`config.mk`:
```
export PLATFORM = ihp-sg13g2
export DESIGN_NAME = mem_lock_arbiter_flat
export DESIGN_NICKNAME = d
export VERILOG_FILES = /design/src/rtl/dual_core_pkg.sv /design/src/rtl/mem_lock_arbiter_if.sv /design/src/rtl/lock_hold_timer.sv /design/src/rtl/mem_lock_arbiter.sv /design/src/flat_wrapper.sv
export SDC_FILE = /design/constraint.sdc
export NUM_CORES = 1
export LEC_CHECK = 0
export BUFFER_PORTS_ARGS = -buffer_cell sg13g2_buf_2
export CORE_AREA = 18 18 81 84
export CTS_CLUSTER_DIAMETER = 100
export CTS_CLUSTER_SIZE = 7
export DETAILED_ROUTE_END_ITERATION = 7
export DIE_AREA = 0 0 99 102
export PLACE_DENSITY = 0.35
export REMOVE_ABC_BUFFERS = 1
export SLEW_MARGIN = 10
export SYNTH_ARGS = -nofsm -noshare
export SYNTH_HDL_FRONTEND = slang
export SYNTH_SLANG_ARGS = --single-unit
```
`constraint.sdc`:
```
create_clock -name clk -period 1.25 [get_ports clk]
set_input_delay 0.1875 -clock clk [delete_from_list [all_inputs] [get_ports clk]]
set_output_delay 0.1875 -clock clk [all_outputs]
set_load 0.03 [all_outputs]
```
`src/rtl/dual_core_pkg.sv`:
```
// Shared types and constants for the dual-core memory lock arbiter.
package dual_core_pkg;

  typedef enum logic [1:0] {
    IDLE  = 2'd0,
    HELD0 = 2'd1,
    HELD1 = 2'd2
  } arb_state_t;

  localparam int CORE0 = 0;
  localparam int CORE1 = 1;

  localparam int              ADDR_W_DEF      = 6;
  localparam logic [5:0]      SHARED_BASE_DEF = 6'd32;

  function automatic arb_state_t held_state(input logic core);
    return core ? HELD1 : HELD0;
  endfunction

endpackage

```
`src/rtl/mem_lock_arbiter_if.sv`:
```
// Core-side and memory-side signals of the lock arbiter, with a debug view of the FSM state.
interface mem_lock_arbiter_if #(
  parameter int ADDR_W = 6
);
  import dual_core_pkg::*;

  logic [1:0]        need_lock;
  logic [1:0]        finished_storing;
  logic [ADDR_W-1:0] core_addr0;
  logic [ADDR_W-1:0] core_addr1;
  logic              core_wren0;
  logic              core_wren1;
  logic [1:0]        lock;
  logic              whose_turn;
  logic              wren_a;
  logic              wren_b;
  logic [1:0]        viol;
  logic              timeout;
  arb_state_t        state;

  // need_lock is a level; finished_storing is a one-cycle pulse honoured only from the holder.
  modport slave (
    input  need_lock, finished_storing, core_addr0, core_addr1, core_wren0, core_wren1,
    output lock, whose_turn, wren_a, wren_b, viol, timeout, state
  );

  modport master (
    output need_lock, finished_storing, core_addr0, core_addr1, core_wren0, core_wren1,
    input  lock, whose_turn, wren_a, wren_b, viol, timeout, state
  );

endinterface

```
`src/rtl/lock_hold_timer.sv`:
```
// Counts cycles the lock has been held and flags expiry at HOLD_MAX-1.
module lock_hold_timer #(
  parameter int HOLD_MAX = 64
) (
  input  logic clk,
  input  logic rst,
  input  logic run,
  output logic expire
);

  localparam int CNT_W = (HOLD_MAX > 2) ? $clog2(HOLD_MAX) : 1;

  logic [CNT_W-1:0] cnt;

  always_ff @(posedge clk or posedge rst) begin
    if (rst) begin
      cnt <= '0;
    end else if (run) begin
      cnt <= cnt + 1'b1;
    end else begin
      cnt <= '0;
    end
  end

  assign expire = run && (cnt == CNT_W'(HOLD_MAX - 1));

endmodule

```
`src/rtl/mem_lock_arbiter.sv`:
```
// Two-core round-robin lock with shared-region write gating.
// Optional forced release after HOLD_MAX cycles when LOCK_TIMEOUT_EN is defined.
module mem_lock_arbiter
  import dual_core_pkg::*;
#(
  parameter int                ADDR_W      = ADDR_W_DEF,
  parameter logic [ADDR_W-1:0] SHARED_BASE = ADDR_W'(SHARED_BASE_DEF),
  parameter int                HOLD_MAX    = 64
) (
  input  logic                clk,
  input  logic                rst,
  mem_lock_arbiter_if.slave   bus
);

  arb_state_t state, state_n;
  logic       turn, turn_n;
  logic [1:0] viol_q;
  logic [1:0] lock;
  logic       holder_fin;
  logic       expire;
  logic       shared0, shared1;

  if (HOLD_MAX < 2) begin : g_hold_check
    $error("HOLD_MAX must be at least 2");
  end

  always_ff @(posedge clk or posedge rst) begin
    if (rst) begin
      state <= IDLE;
      turn  <= 1'b0;
    end else begin
      state <= state_n;
      turn  <= turn_n;
    end
  end

  // Only the current holder's release counts; others' pulses fall through unnoticed.
  assign holder_fin = ((state == HELD0) && bus.finished_storing[CORE0]) ||
                      ((state == HELD1) && bus.finished_storing[CORE1]);

  always_comb begin
    state_n = state;
    turn_n  = turn;
    case (state)
      IDLE: begin
        if (bus.need_lock == 2'b11)      state_n = held_state(turn);
        else if (bus.need_lock[CORE0])   state_n = HELD0;
        else if (bus.need_lock[CORE1])   state_n = HELD1;
      end
      HELD0: begin
        if (holder_fin || expire) begin
          state_n = IDLE;
          turn_n  = 1'b1;
        end
      end
      HELD1: begin
        if (holder_fin || expire) begin
          state_n = IDLE;
          turn_n  = 1'b0;
        end
      end
      default: state_n = IDLE;
    endcase
  end

  assign lock = {state == HELD1, state == HELD0};

  // Gate uses the registered lock, so a write in the grant cycle is still blocked.
  assign shared0 = (bus.core_addr0 >= SHARED_BASE);
  assign shared1 = (bus.core_addr1 >= SHARED_BASE);

  always_ff @(posedge clk or posedge rst) begin
    if (rst) begin
      viol_q <= 2'b00;
    end else begin
      viol_q[CORE0] <= bus.core_wren0 & shared0 & ~lock[CORE0];
      viol_q[CORE1] <= bus.core_wren1 & shared1 & ~lock[CORE1];
    end
  end

`ifdef LOCK_TIMEOUT_EN
  logic timeout_q;

  lock_hold_timer #(
    .HOLD_MAX (HOLD_MAX)
  ) u_timer (
    .clk    (clk),
    .rst    (rst),
    .run    (state != IDLE),
    .expire (expire)
  );

  // A release landing on the expiry cycle is a normal release, not a timeout.
  always_ff @(posedge clk or posedge rst) begin
    if (rst) begin
      timeout_q <= 1'b0;
    end else if (expire && !holder_fin) begin
      timeout_q <= 1'b1;
    end
  end

  assign bus.timeout = timeout_q;
`else
  assign expire      = 1'b0;
  assign bus.timeout = 1'b0;
`endif

  assign bus.lock       = lock;
  assign bus.whose_turn = turn;
  assign bus.viol       = viol_q;
  assign bus.state      = state;
  assign bus.wren_a     = bus.core_wren0 & (~shared0 | lock[CORE0]);
  assign bus.wren_b     = bus.core_wren1 & (~shared1 | lock[CORE1]);

endmodule

```
`src/flat_wrapper.sv`:
```
// flat-port wrapper written by rule: the top's interface ports become plain ports
module mem_lock_arbiter_flat import dual_core_pkg::*;
#(
  parameter int                ADDR_W      = ADDR_W_DEF,
  parameter logic [ADDR_W-1:0] SHARED_BASE = ADDR_W'(SHARED_BASE_DEF),
  parameter int                HOLD_MAX    = 64
)
  (clk, rst, bus_need_lock, bus_finished_storing, bus_core_addr0, bus_core_addr1, bus_core_wren0, bus_core_wren1, bus_lock, bus_whose_turn, bus_wren_a, bus_wren_b, bus_viol, bus_timeout, bus_state);
  mem_lock_arbiter_if #(.ADDR_W(ADDR_W)) bus_i ();
  input  logic clk;
  input  logic rst;
  input wire logic [$bits(bus_i.need_lock)-1:0] bus_need_lock;
  input wire logic [$bits(bus_i.finished_storing)-1:0] bus_finished_storing;
  input wire logic [$bits(bus_i.core_addr0)-1:0] bus_core_addr0;
  input wire logic [$bits(bus_i.core_addr1)-1:0] bus_core_addr1;
  input wire logic [$bits(bus_i.core_wren0)-1:0] bus_core_wren0;
  input wire logic [$bits(bus_i.core_wren1)-1:0] bus_core_wren1;
  output wire logic [$bits(bus_i.lock)-1:0] bus_lock;
  output wire logic [$bits(bus_i.whose_turn)-1:0] bus_whose_turn;
  output wire logic [$bits(bus_i.wren_a)-1:0] bus_wren_a;
  output wire logic [$bits(bus_i.wren_b)-1:0] bus_wren_b;
  output wire logic [$bits(bus_i.viol)-1:0] bus_viol;
  output wire logic [$bits(bus_i.timeout)-1:0] bus_timeout;
  output wire logic [$bits(bus_i.state)-1:0] bus_state;
  assign bus_i.need_lock = bus_need_lock;
  assign bus_i.finished_storing = bus_finished_storing;
  assign bus_i.core_addr0 = bus_core_addr0;
  assign bus_i.core_addr1 = bus_core_addr1;
  assign bus_i.core_wren0 = bus_core_wren0;
  assign bus_i.core_wren1 = bus_core_wren1;
  assign bus_lock = bus_i.lock;
  assign bus_whose_turn = bus_i.whose_turn;
  assign bus_wren_a = bus_i.wren_a;
  assign bus_wren_b = bus_i.wren_b;
  assign bus_viol = bus_i.viol;
  assign bus_timeout = bus_i.timeout;
  assign bus_state = bus_i.state;
  mem_lock_arbiter #(.ADDR_W(ADDR_W), .SHARED_BASE(SHARED_BASE), .HOLD_MAX(HOLD_MAX)) u_core (.clk(clk), .rst(rst), .bus(bus_i));
endmodule
```
### Word level (Yosys, flattened, before mapping)

Cells that the tools add are included.

| storage, ports and cells | value |
|---|---|
| output and inout port bits | 10 |
| bits in registers | 5 |
| input port bits | 20 |

| cells by class | value |
|---|---|
| equal/unequal tests | 7 |
| bitwise logic cells | 12 |
| reductions and logical operators | 8 |
| muxes and demuxes | 9 |
| $lt $le $gt $ge | 2 |

Operators by type and width:

| kind | number |
|---|---|
| >= comparator 6 bit (second input constant) | 2 |
| 2-to-1 mux 2 bit | 5 |
| bitwise AND 1 bit | 6 |
| == test 2 bit (second input constant) | 2 |
| != test 2 bit (second input constant) | 2 |
| != test 4 x 3 -> 1 bit (second input constant) | 1 |
| inverter 1 bit | 4 |
| case mux 2 bit (2 select lines) | 1 |
| AND reduction 3 bit | 1 |
| == test 2 x 1 -> 1 bit (second input constant) | 1 |
| logical AND 1 bit | 2 |
| zero test 2 bit | 1 |
| 2-to-1 mux 1 bit | 2 |
| != test 2 x 1 -> 1 bit (second input constant) | 1 |
| OR 1 bit | 2 |
| case mux 1 bit (2 select lines) | 1 |
| AND reduction 2 bit | 1 |
| nonzero test 2 bit | 1 |
| OR reduction 2 bit | 1 |
| logical OR 1 bit | 1 |

### Longest topological paths before layout

Gate-level depths: netlist (run 1).

| logic depth | value |
|---|---|
| word-level depth | 5 |
| gate-level depth with buffers | 3 |
| depth with buffers taken out | 3 |

### Least setup slack after synthesis (run 1)

OpenSTA, ideal clock, no wires.

| path | value |
|---|---|
| path kind | register to output |
| start point | register u_core.state[1] (netlist: u_core.bus.state[1]) |
| end point | output bus_wren_b |
| data arrival time | 0.674 ns |
| path buffers | 0 |
| stages on the path, launching flop included | 3 |
| setup slack | 0.388 ns |
| cell sequence | dfrbpq_1 > nand2b_1 > a21oi_1 |

| on the way | value |
|---|---|
| longest elaborated chain between the ends | 3 |

Ends and longest elaborated chain:

| what | line | source |
|---|---|---|
| start: declaration | mem_lock_arbiter.sv:15 | `arb_state_t state, state_n;` |
| start signal: assignment | mem_lock_arbiter.sv:32 | `state <= state_n;` |
| == test 2 bit | mem_lock_arbiter.sv:66 | `assign lock = {state == HELD1, state == HELD0};` |
| OR 1 bit | mem_lock_arbiter.sv:113 | `assign bus.wren_b = bus.core_wren1 & (~shared1 \| lock[CORE1]);` |
| bitwise AND 1 bit | mem_lock_arbiter.sv:113 |  |
| end: declaration | flat_wrapper.sv:21 | `output wire logic [$bits(bus_i.wren_b)-1:0] bus_wren_b;` |

Every way passes these cells.

### Worst setup path in the final report (run 1)

Ends and elaborated chain as after synthesis.

==> impl_metrics.py, run 1 <==
metrics = {
    "run_status": {
        "run_status": "complete, no violations",
    },
    "cts": {
        "htree_levels": 1,
        "cts_setup_buffers": 0,
        "clock-root-buffer": "buf_2",
        "hold_buffers": 0,
        "post_cts_resized": 0,
        "cts_made_buffers": 3,
        "clock-sinks": 5,
        "clk_pin_slew_worst_paths_ns": 0.04,
        "clk_latency_ns": 0.14,
        "clk_path_buf_depth": 2,
        "cts_tree": "done",
    },
    "setup_path": {
        "path_delay_family": "flip-flops",
        "cp.depth": 3,
        "worstPathMaxFanout": 6,
        "r2r_cells": 3,
        "crit_required_ns": 1.06,
        "cp-end-kind": "output port",
        "critPathLaunchType": "register",
        "critPathBufInv": 1,
        "criticalPathCategory": "register to output port",
        "worst_ep_arrival_time_ns": 0.73,
        "crit_path_cell_trace": "nand2b_1 > a21oi_1 > buf_2",
        "slowest_delay_ns": 0.25,
        "crit_path_top_delay_cell": "dfrbpq_1",
    },
    "sta": {
        "min_period_over_period_pct": 73.4,
        "slew_violations": 0,
        "slew_headroom_pct": 94.6,
        "fin_crit_ns": 0.918,
        "setup_viol": 0,
        "rsz0062_at_grt": "no",
        "setup_tns_ns": 0,
        "worstMarginPinSlew_ns": 0.135,
        "max_freq_ghz": 1.09,
        "whs_ns": 0.206,
        "hold_viol_final": 0,
        "drv_fanout": 0,
        "fin_worst_skew_ns": 0.00135,
    },
    "floorplanning": {
        "fp.coreArea_um2": 4010,
        "dieArea_um2": 10100,
        "fp.dieH_um": 102,
        "num_tap_cells": 0,
        "die_width_um": 99,
        "start_util_pct": 11.6,
        "num_rows": 17,
        "ios": 30,
    },
    "route": {
        "dr.pass1.iters": 2,
        "ant_nets": 0,
        "wirelength_mm": 1.17,
        "post_drt_via_cell_ratio": 4.75,
        "drc_errors": 0,
        "vias": 247,
        "wl_per_cell_um": 22.5,
        "first_iter_violations": 10,
    },
    "job": {
        "cap_violations": 0,
    },
    "logic_synthesis": {
        "syn_inst": 31,
        "syn_area_um2": 464,
        "seq_area_frac_synth_pct": 52.7,
        "synth_cell_type_count": 12,
        "ys_warn_count": 1,
        "synth.avg_cell_area_um2": 15.0,
        "ys_seq_elements": 5,
    },
    "global_route": {
        "grt_max_degree": 8,
        "track_usage_pct": 1.78,
        "grt_remaining_overflow": 0,
        "grtUsagemetal3_pct": 3.68,
        "metal4_usage_pct": 0,
        "grt_pass1_vias": 298,
        "grt_pass1_wl_mm": 1.81,
        "gr-max-usage-layer": "Metal3",
        "antenna_found_initial": 0,
        "grtUsagemetal2_pct": 3.39,
    },
    "min_path": {
        "hold_class": "primary input to register",
        "min_path_cells": 2,
    },
    "layout": {
        "num_antenna_cells": 0,
        "mostFrequentLayoutCells": "buf_2, inv_1, a21oi_1, dfrbpq_1, nand2b_1",
        "drive_above_1_share_pct": 42.3,
        "fin_nets": 73,
        "layout_commonest_cell": "buf_2",
        "multi_input_area_um2": 167,
        "area_growth_pct": 40.6,
        "nFillCells": 300,
        "seq_area_um2": 245,
    },
    "pwr": {
        "p_per_area_nw_per_um2": 1020,
        "p_clk_share_pct": 13.3,
        "netSwitchingFraction_pct": 35.1,
        "ir_drop_v": 0.00388,
        "seq_power_share_pct": 49.3,
        "leakage_nw": 211,
        "power_frac_comb_pct": 37.4,
        "p_int_mw": 0.433,
        "p_switching_mw": 0.234,
    },
    "placed_design": {
        "port_buffers": 18,
        "globalplace.congestion": 0.508,
        "hpwl_um": 997,
    },
}
-- registers in the layout, summed over array words and instances, names as in the netlist --
name,flops
u_core.bus.viol,2
u_core.bus.state,2
u_core.bus.whose_turn,1
-- power by group through the flow --
| stage | sequential (mW) | clock [mW] | combinational (mW) |
|---|---|---|---|
| 3_5_place_dp | 0.333 | 0 | 0.256 |
| 5_1_grt | 0.340 | 0.100 | 0.281 |
| 6_report | 0.329 | 0.0888 | 0.249 |
| 4_1_cts | 0.331 | 0.0932 | 0.257 |
| 2_1_floorplan | 0.369 | 0 | 0.117 |
| 3_3_place_gp | 0.335 | 0 | 0.256 |
-- cell families (layout without fill, tap and decap cells) --
logic type / Yosys count / after routing / share of synthesized area, %
other: 1 / 1 / 1.56
flip-flops: 5 / 5 / 52.7
AND/OR/NAND/NOR: 12 / 12 / 24.2
AO/OA/AOI/OAI: 6 / 6 / 11.7
buffers and inverters: 7 / 28 / 9.77
-- layer usage --
| layer | routed length [µm] | vias up |
|---|---|---|
| Metal4 | 0 | 0 |
| Metal2 | 462 | 106 |
| Metal5 | 0 | - |
| Metal1 | - | 141 |
| Metal3 | 709 | 0 |
-- synth_stat cells --
cell type	count	share of area [%]
buf_1	1	1.6
tielo	1	1.6
and3_1	2	5.5
dfrbpq_1	5	53
nand2_1	3	4.7
a21oi_1	6	12
nand3b_1	1	2.7
nand3_1	1	2.0
inv_1	5	5.9
nand2b_1	4	7.8
inv_4	1	2.3
nor2_1	1	1.6
-- worst paths after layout --
path / from / endpoint / slack (ns)
worst max register to register: u_core.bus.whose_turn$_DFFE_PP0P_ / u_core.bus.state[1]$_DFFE_PP0P_ / 0.64
worst max-delay path: u_core.bus.state[1]$_DFFE_PP0P_ / bus_wren_b / 0.33
worst min-delay path: bus_core_addr0[5] / u_core.bus.viol[0]$_DFF_PP0_ / 0.21
worst min register to register: u_core.bus.state[0]$_DFFE_PP0P_ / u_core.bus.state[1]$_DFFE_PP0P_ / 0.33
max in group asynchronous: rst / u_core.bus.state[0]$_DFFE_PP0P_ / 0.88
min in group asynchronous: rst / u_core.bus.viol[1]$_DFF_PP0_ / 0.35
-- per-stage QoR --
step / cells / setup slack [ns] / total power [mW] / cell area, µm² / util, %
4_1_cts: 52 / 0.311 / 0.681 / 653 / 16.3
2_1_floorplan: 30 / 0.388 / 0.486 / 457 / -
3_3_place_gp: 48 / 0.474 / 0.591 / 621 / 15.5
3_5_place_dp: 48 / 0.475 / 0.589 / 621 / 15.5
5_1_grt: 52 / 0.237 / 0.721 / 653 / 16.3
6_report: 52 / 0.332 / 0.668 / 653 / 16.3
-- final cells by class --
cell class                      instances  share of cell area [%]
Multi-Input combinational cell         18                    25.6
Clock inverter                          1                   0.833
Tie cell                                1                    1.11
Sequential cell                         5                    37.5
Clock buffer                            3                    4.17
Timing Repair Buffer                   18                    25.0
Inverter                                6                    5.83
No activity file was read; power rests on OpenSTA's default activity.
==> inputs of run 2 (changes only) <==
Settings changed: ABC_AREA from default to 1, PLACE_DENSITY 0.35 to 0.36.
Clock period 1.25 ns to 0.9 ns, I/O delays scaled along.
==> impl_metrics.py, run 2 <==
metrics = {
    "min_path": {
        "hold_class": "primary input to register",
        "hold_start": "bus_core_addr1[5]",
        "min_path_cells": 2,
    },
    "logic_synthesis": {
        "ys_warn_count": 1,
        "synthFlopType": "dfrbpq_1",
        "synth.avg_cell_area_um2": 13.4,
        "ys_seq_elements": 5,
        "seq_area_frac_synth_pct": 48.0,
        "synth_top_area_share_pct": 48.0,
        "synth_area_leaders": "dfrbpq_1, nand2_1, inv_1",
        "synth_common_cells": "inv_1, nand2_1, dfrbpq_1, a21oi_1, nor2_2",
        "syn_inst": 38,
        "yosys.area.top_type": "dfrbpq_1",
        "syn_area_um2": 510,
        "synth_cell_type_count": 15,
    },
    "layout": {
        "fin_nets": 85,
        "area_growth_pct": 45.2,
        "nFillCells": 321,
        "num_antenna_cells": 0,
        "layout_commonest_cell": "buf_2",
        "drive_above_1_share_pct": 46.9,
        "mostFrequentLayoutCells": "buf_2, nand2_1, inv_1, buf_1",
    },
    "cts": {
        "clk_pin_slew_worst_paths_ns": 0.04,
        "clock-sinks": 5,
        "cts_tree": "done",
        "htree_levels": 1,
        "hold_buffers": 0,
        "clk_latency_ns": 0.14,
        "clk_path_buf_depth": 2,
        "clock-root-buffer": "buf_2",
        "cts_made_buffers": 3,
    },
    "route": {
        "dr.pass1.iters": 3,
        "wirelength_mm": 1.25,
        "post_drt_via_cell_ratio": 4.02,
        "drc_errors": 0,
        "wl_per_cell_um": 19.6,
        "first_iter_violations": 14,
        "vias": 257,
        "ant_nets": 0,
    },
    "setup_path": {
        "reg2reg_from": "u_core.bus.state[0]$_DFFE_PP0P_",
        "r2r_cells": 6,
        "crit_required_ns": 0.76,
        "cp-startpoint": "u_core.bus.state[0]$_DFFE_PP0P_",
        "critPathLaunchType": "register",
        "worst_ep_arrival_time_ns": 0.70,
        "worstPathMaxFanout": 5,
        "criticalPathCategory": "register to output port",
        "cp-end-kind": "output port",
    },
    "job": {
        "cap_violations": 0,
    },
    "floorplanning": {
        "num_rows": 17,
        "start_util_pct": 12.7,
        "die_width_um": 99,
        "num_tap_cells": 0,
        "dieArea_um2": 10100,
        "fp.dieH_um": 102,
        "ios": 30,
        "fp.coreArea_um2": 4010,
    },
    "global_route": {
        "grt_pass1_wl_mm": 1.80,
        "track_usage_pct": 1.81,
        "grt_max_degree": 6,
        "grt_remaining_overflow": 0,
        "antenna_found_initial": 0,
        "grt_pass1_vias": 256,
    },
    "sta": {
        "hold_viol_final": 0,
        "setup_viol": 0,
        "slew_violations": 0,
        "slew_headroom_pct": 94.6,
        "worstMarginPinSlew_ns": 0.136,
        "fin_worst_skew_ns": 0.00170,
        "fin_crit_ns": 0.839,
        "setup_tns_ns": 0,
        "min_period_over_period_pct": 93.3,
        "max_freq_ghz": 1.19,
        "drv_fanout": 0,
        "setup_slack_ns": 0.0605,
    },
    "placed_design": {
        "dp_slack_ns": 0.106,
        "hpwl_mm": 1.07,
        "port_buffers": 18,
        "globalplace.congestion": 0.454,
    },
    "pwr": {
        "p_per_area_nw_per_um2": 1420,
        "leakage_nw": 201,
        "ir_drop_v": 0.00303,
    },
    "run_status": {
        "run_status": "complete, no violations",
    },
}
[run 2: cell count changes after synthesis, sizes merged, moves of 3 or more]
cell / change
nand2: +6
inv: +4
nand2b: -4
a21oi: -3
nor2: +3
[run 2: repair_timing]
action	CTS	global route
setup buffers	2	3
pin swaps	1	1
endpoints found under the setup margin	1	2
gates resized for setup	1	2
[run 2: routing by layer]
layer,GRT usage [%],share of wire [%],wire length [µm],vias to the layer above
Metal2,5.08,65,812,91
Metal1,-,-,-,166
Metal3,2.45,35,440,0
Metal4,0,0,0,0
Metal5,0,0,0,-
[run 2: final timing paths]
path / to / slack, ns
worst max register to register: u_core.bus.state[1]$_DFFE_PP0P_ / 0.24
worst min register to register: u_core.bus.whose_turn$_DFFE_PP0P_ / 0.32
min in group asynchronous: u_core.bus.state[1]$_DFFE_PP0P_ / 0.29
worst min-delay path: u_core.bus.viol[1]$_DFF_PP0_ / 0.16
worst max-delay path: bus_wren_a / 0.06
max in group asynchronous: u_core.bus.whose_turn$_DFFE_PP0P_ / 0.59
[run 2: critical path, cell delays in order (launching register included)]
cell,delay [ns]
dfrbpq_2,0.22
inv_4,0.03
nor2_2,0.07
inv_2,0.04
a21oi_1,0.07
buf_2,0.13
[run 2: through the flow]
step	power, mW	area, µm²	utilization (%)	instances	hold WS (ns)
after floorplan	0.733	503	-	37	0.231
after global routing	1.14	740	18.5	64	0.141
after CTS	1.04	715	17.8	61	0.155
after global placement	0.886	666	16.6	55	0.309
final	1.05	740	18.5	64	0.157
after detailed placement	0.890	666	16.6	55	0.309
[run 2: where the power goes]
part / internal [mW] / switching [mW]
Combinational: 0.174 / 0.283
Sequential: 0.417 / 0.0520
Clock: 0.0687 / 0.0566
[run 2: logic make-up (layout without fill, tap and decap cells)]
family,count (synthesis),in the layout,synth area share [%]
AOI/OAI and AO/OA,4,4,7.12
buffers and inverters,11,37,13.5
DFF,5,5,48.0
other,1,1,1.42
and+or+nand+nor,17,17,29.9
[run 2: cell type report]
cell class	count	area [µm²]	share of cell area [%]
clock buffers	3	27.2	3.68
flip-flops and latches	5	249	33.6
multi-input cells	21	189	25.5
inverters	10	63.5	8.58
clock inverters	1	5.44	0.735
tie cells	1	7.26	0.980
repair buffers	23	200	27.0
==> inputs of run 3 (changes only) <==
Settings changed: REMOVE_ABC_BUFFERS 1 to default.
==> impl_metrics.py, run 3 (synthesis gave the netlist of run 2 again) <==
metrics = {
    "run_status": {
        "run_status": "complete, no violations",
    },
    "layout": {
        "num_antenna_cells": 0,
        "area_growth_pct": 51.2,
        "fin_util_pct": 19.2,
        "fin_nets": 86,
        "drive_above_1_share_pct": 50.8,
        "mostFrequentLayoutCells": "buf_2, nand2_1, inv_1, buf_1",
        "nFillCells": 305,
        "layout_commonest_cell": "buf_2",
    },
    "sta": {
        "max_freq_ghz": 1.21,
        "fin_crit_ns": 0.825,
        "worstMarginPinSlew_ns": 0.133,
        "setup_viol": 0,
        "min_period_over_period_pct": 91.7,
        "slew_headroom_pct": 94.7,
        "drv_fanout": 0,
        "fin_worst_skew_ns": 0.000131,
        "hold_viol_final": 0,
        "whs_ns": 0.162,
        "setup_tns_ns": 0,
        "slew_violations": 0,
    },
    "setup_path": {
        "cp-startpoint": "u_core.bus.state[0]$_DFFE_PP0P_",
        "crit_required_ns": 0.76,
        "rr_endpoint": "u_core.bus.state[1]$_DFFE_PP0P_",
        "criticalPathCategory": "register to output port",
        "cp-end-kind": "output port",
        "regToRegSetupSlack_ns": 0.22,
        "reg2reg_from": "u_core.bus.state[0]$_DFFE_PP0P_",
        "r2r_cells": 6,
        "crit_path_end": "bus_wren_a",
        "worst_ep_arrival_time_ns": 0.69,
        "critPathLaunchType": "register",
        "worstPathMaxFanout": 5,
    },
    "cts": {
        "clk_pin_slew_worst_paths_ns": 0.04,
        "cts_tree": "done",
        "cts_made_buffers": 3,
        "clk_latency_ns": 0.14,
        "clock-root-buffer": "buf_2",
        "htree_levels": 1,
        "hold_buffers": 0,
        "clk_path_buf_depth": 2,
        "clock-sinks": 5,
    },
    "pwr": {
        "total_power_mw": 1.08,
        "leakage_nw": 203,
        "ir_drop_v": 0.00252,
        "p_per_area_nw_per_um2": 1400,
    },
    "floorplanning": {
        "num_tap_cells": 0,
        "ios": 30,
        "die_width_um": 99,
        "start_util_pct": 12.7,
        "num_rows": 17,
        "fp.coreArea_um2": 4010,
        "fp.dieH_um": 102,
        "dieArea_um2": 10100,
    },
    "route": {
        "post_drt_via_cell_ratio": 4.18,
        "first_iter_violations": 15,
        "wl_metal4_um": 0,
        "wirelength_mm": 1.27,
        "ant_nets": 0,
        "wl_per_cell_um": 19.5,
        "wl_metal2_um": 699,
        "dr_wl_metal3_um": 566,
        "dr.pass1.iters": 3,
        "drc_errors": 0,
        "vias": 272,
    },
    "logic_synthesis": {
        "synth_nets": 58,
    },
    "global_route": {
        "grt_remaining_overflow": 0,
        "grt_pass1_wl_mm": 1.94,
        "grt_max_degree": 6,
        "antenna_found_initial": 0,
        "track_usage_pct": 1.95,
        "grt_pass1_vias": 300,
    },
    "placed_design": {
        "port_buffers": 18,
        "globalplace.congestion": 0.459,
    },
    "job": {
        "cap_violations": 0,
    },
    "min_path": {
        "hold_class": "primary input to register",
    },
}
-- run 3: changes by cell type in the layout (fill, tap and decap cells not counted) --
cell     before  now
inv_2         2    3
a21oi_2       0    2
buf_1         5    6
a21oi_1       3    1
inv_1         8    7
buf_4         0    2
buf_2        21   19
-- run 3: worst min path at each step --
stage	from	slack (ns)	end	cells after the start
floorplan	bus_core_addr0[5]	0.23	u_core.bus.viol[0]$_DFF_PP0_	1
global placement	bus_finished_storing[0]	0.31	u_core.bus.whose_turn$_DFFE_PP0P_	3
detailed placement	u_core.bus.whose_turn$_DFFE_PP0P_	0.31	u_core.bus.whose_turn$_DFFE_PP0P_	2
CTS	bus_finished_storing[0]	0.16	u_core.bus.whose_turn$_DFFE_PP0P_	3
global route	bus_core_wren1	0.15	u_core.bus.viol[1]$_DFF_PP0_	2
finish	bus_core_wren1	0.16	u_core.bus.viol[1]$_DFF_PP0_	2
-- run 3: final cells by class --
cell class | count | area (µm²) | area share [%]
inverter | 10 | 65.3 | 8.47
timing repair buffer | 24 | 218 | 28.2
tie | 1 | 7.26 | 0.941
clock inverter | 1 | 5.44 | 0.706
multi-input combinational | 21 | 200 | 25.9
clock buffer | 3 | 27.2 | 3.53
sequential | 5 | 249 | 32.2
-- run 3: worst max-delay path: stages, from the launching register on --
cell and delay, ns:
dfrbpq_2 0.22, inv_4 0.03, nor2_2 0.08, inv_2 0.04, a21oi_2 0.06, buf_4 0.11
-- run 3: per-stage QoR --
step	worst slack, ns	cell area (µm²)	std cells
after CTS	0.00160	726	61
after global placement	0.117	677	55
after detailed placement	0.115	677	55
after global routing	-0.00251	771	65
final	0.0747	771	65
after floorplan	0.0182	521	38
-- run 3: what timing repair did --
item	CTS	global route
pin swaps	1	0
setup buffers	2	4
resized for setup	1	5
hold endpoints to repair	0	0
setup endpoints to repair	1	2
-- run 3: layer usage --
layer / track usage (%) / up-vias / part of all wire, %
Metal5: 0 / - / 0
Metal4: 0 / 0 / 0
Metal3: 3.49 / 0 / 45
Metal2: 4.37 / 104 / 55
Metal1: - / 168 / -
-- run 3: report_power, final --
group	switching [mW]	internal [mW]
registers	0.0504	0.417
logic	0.296	0.191
clock network	0.0559	0.0686
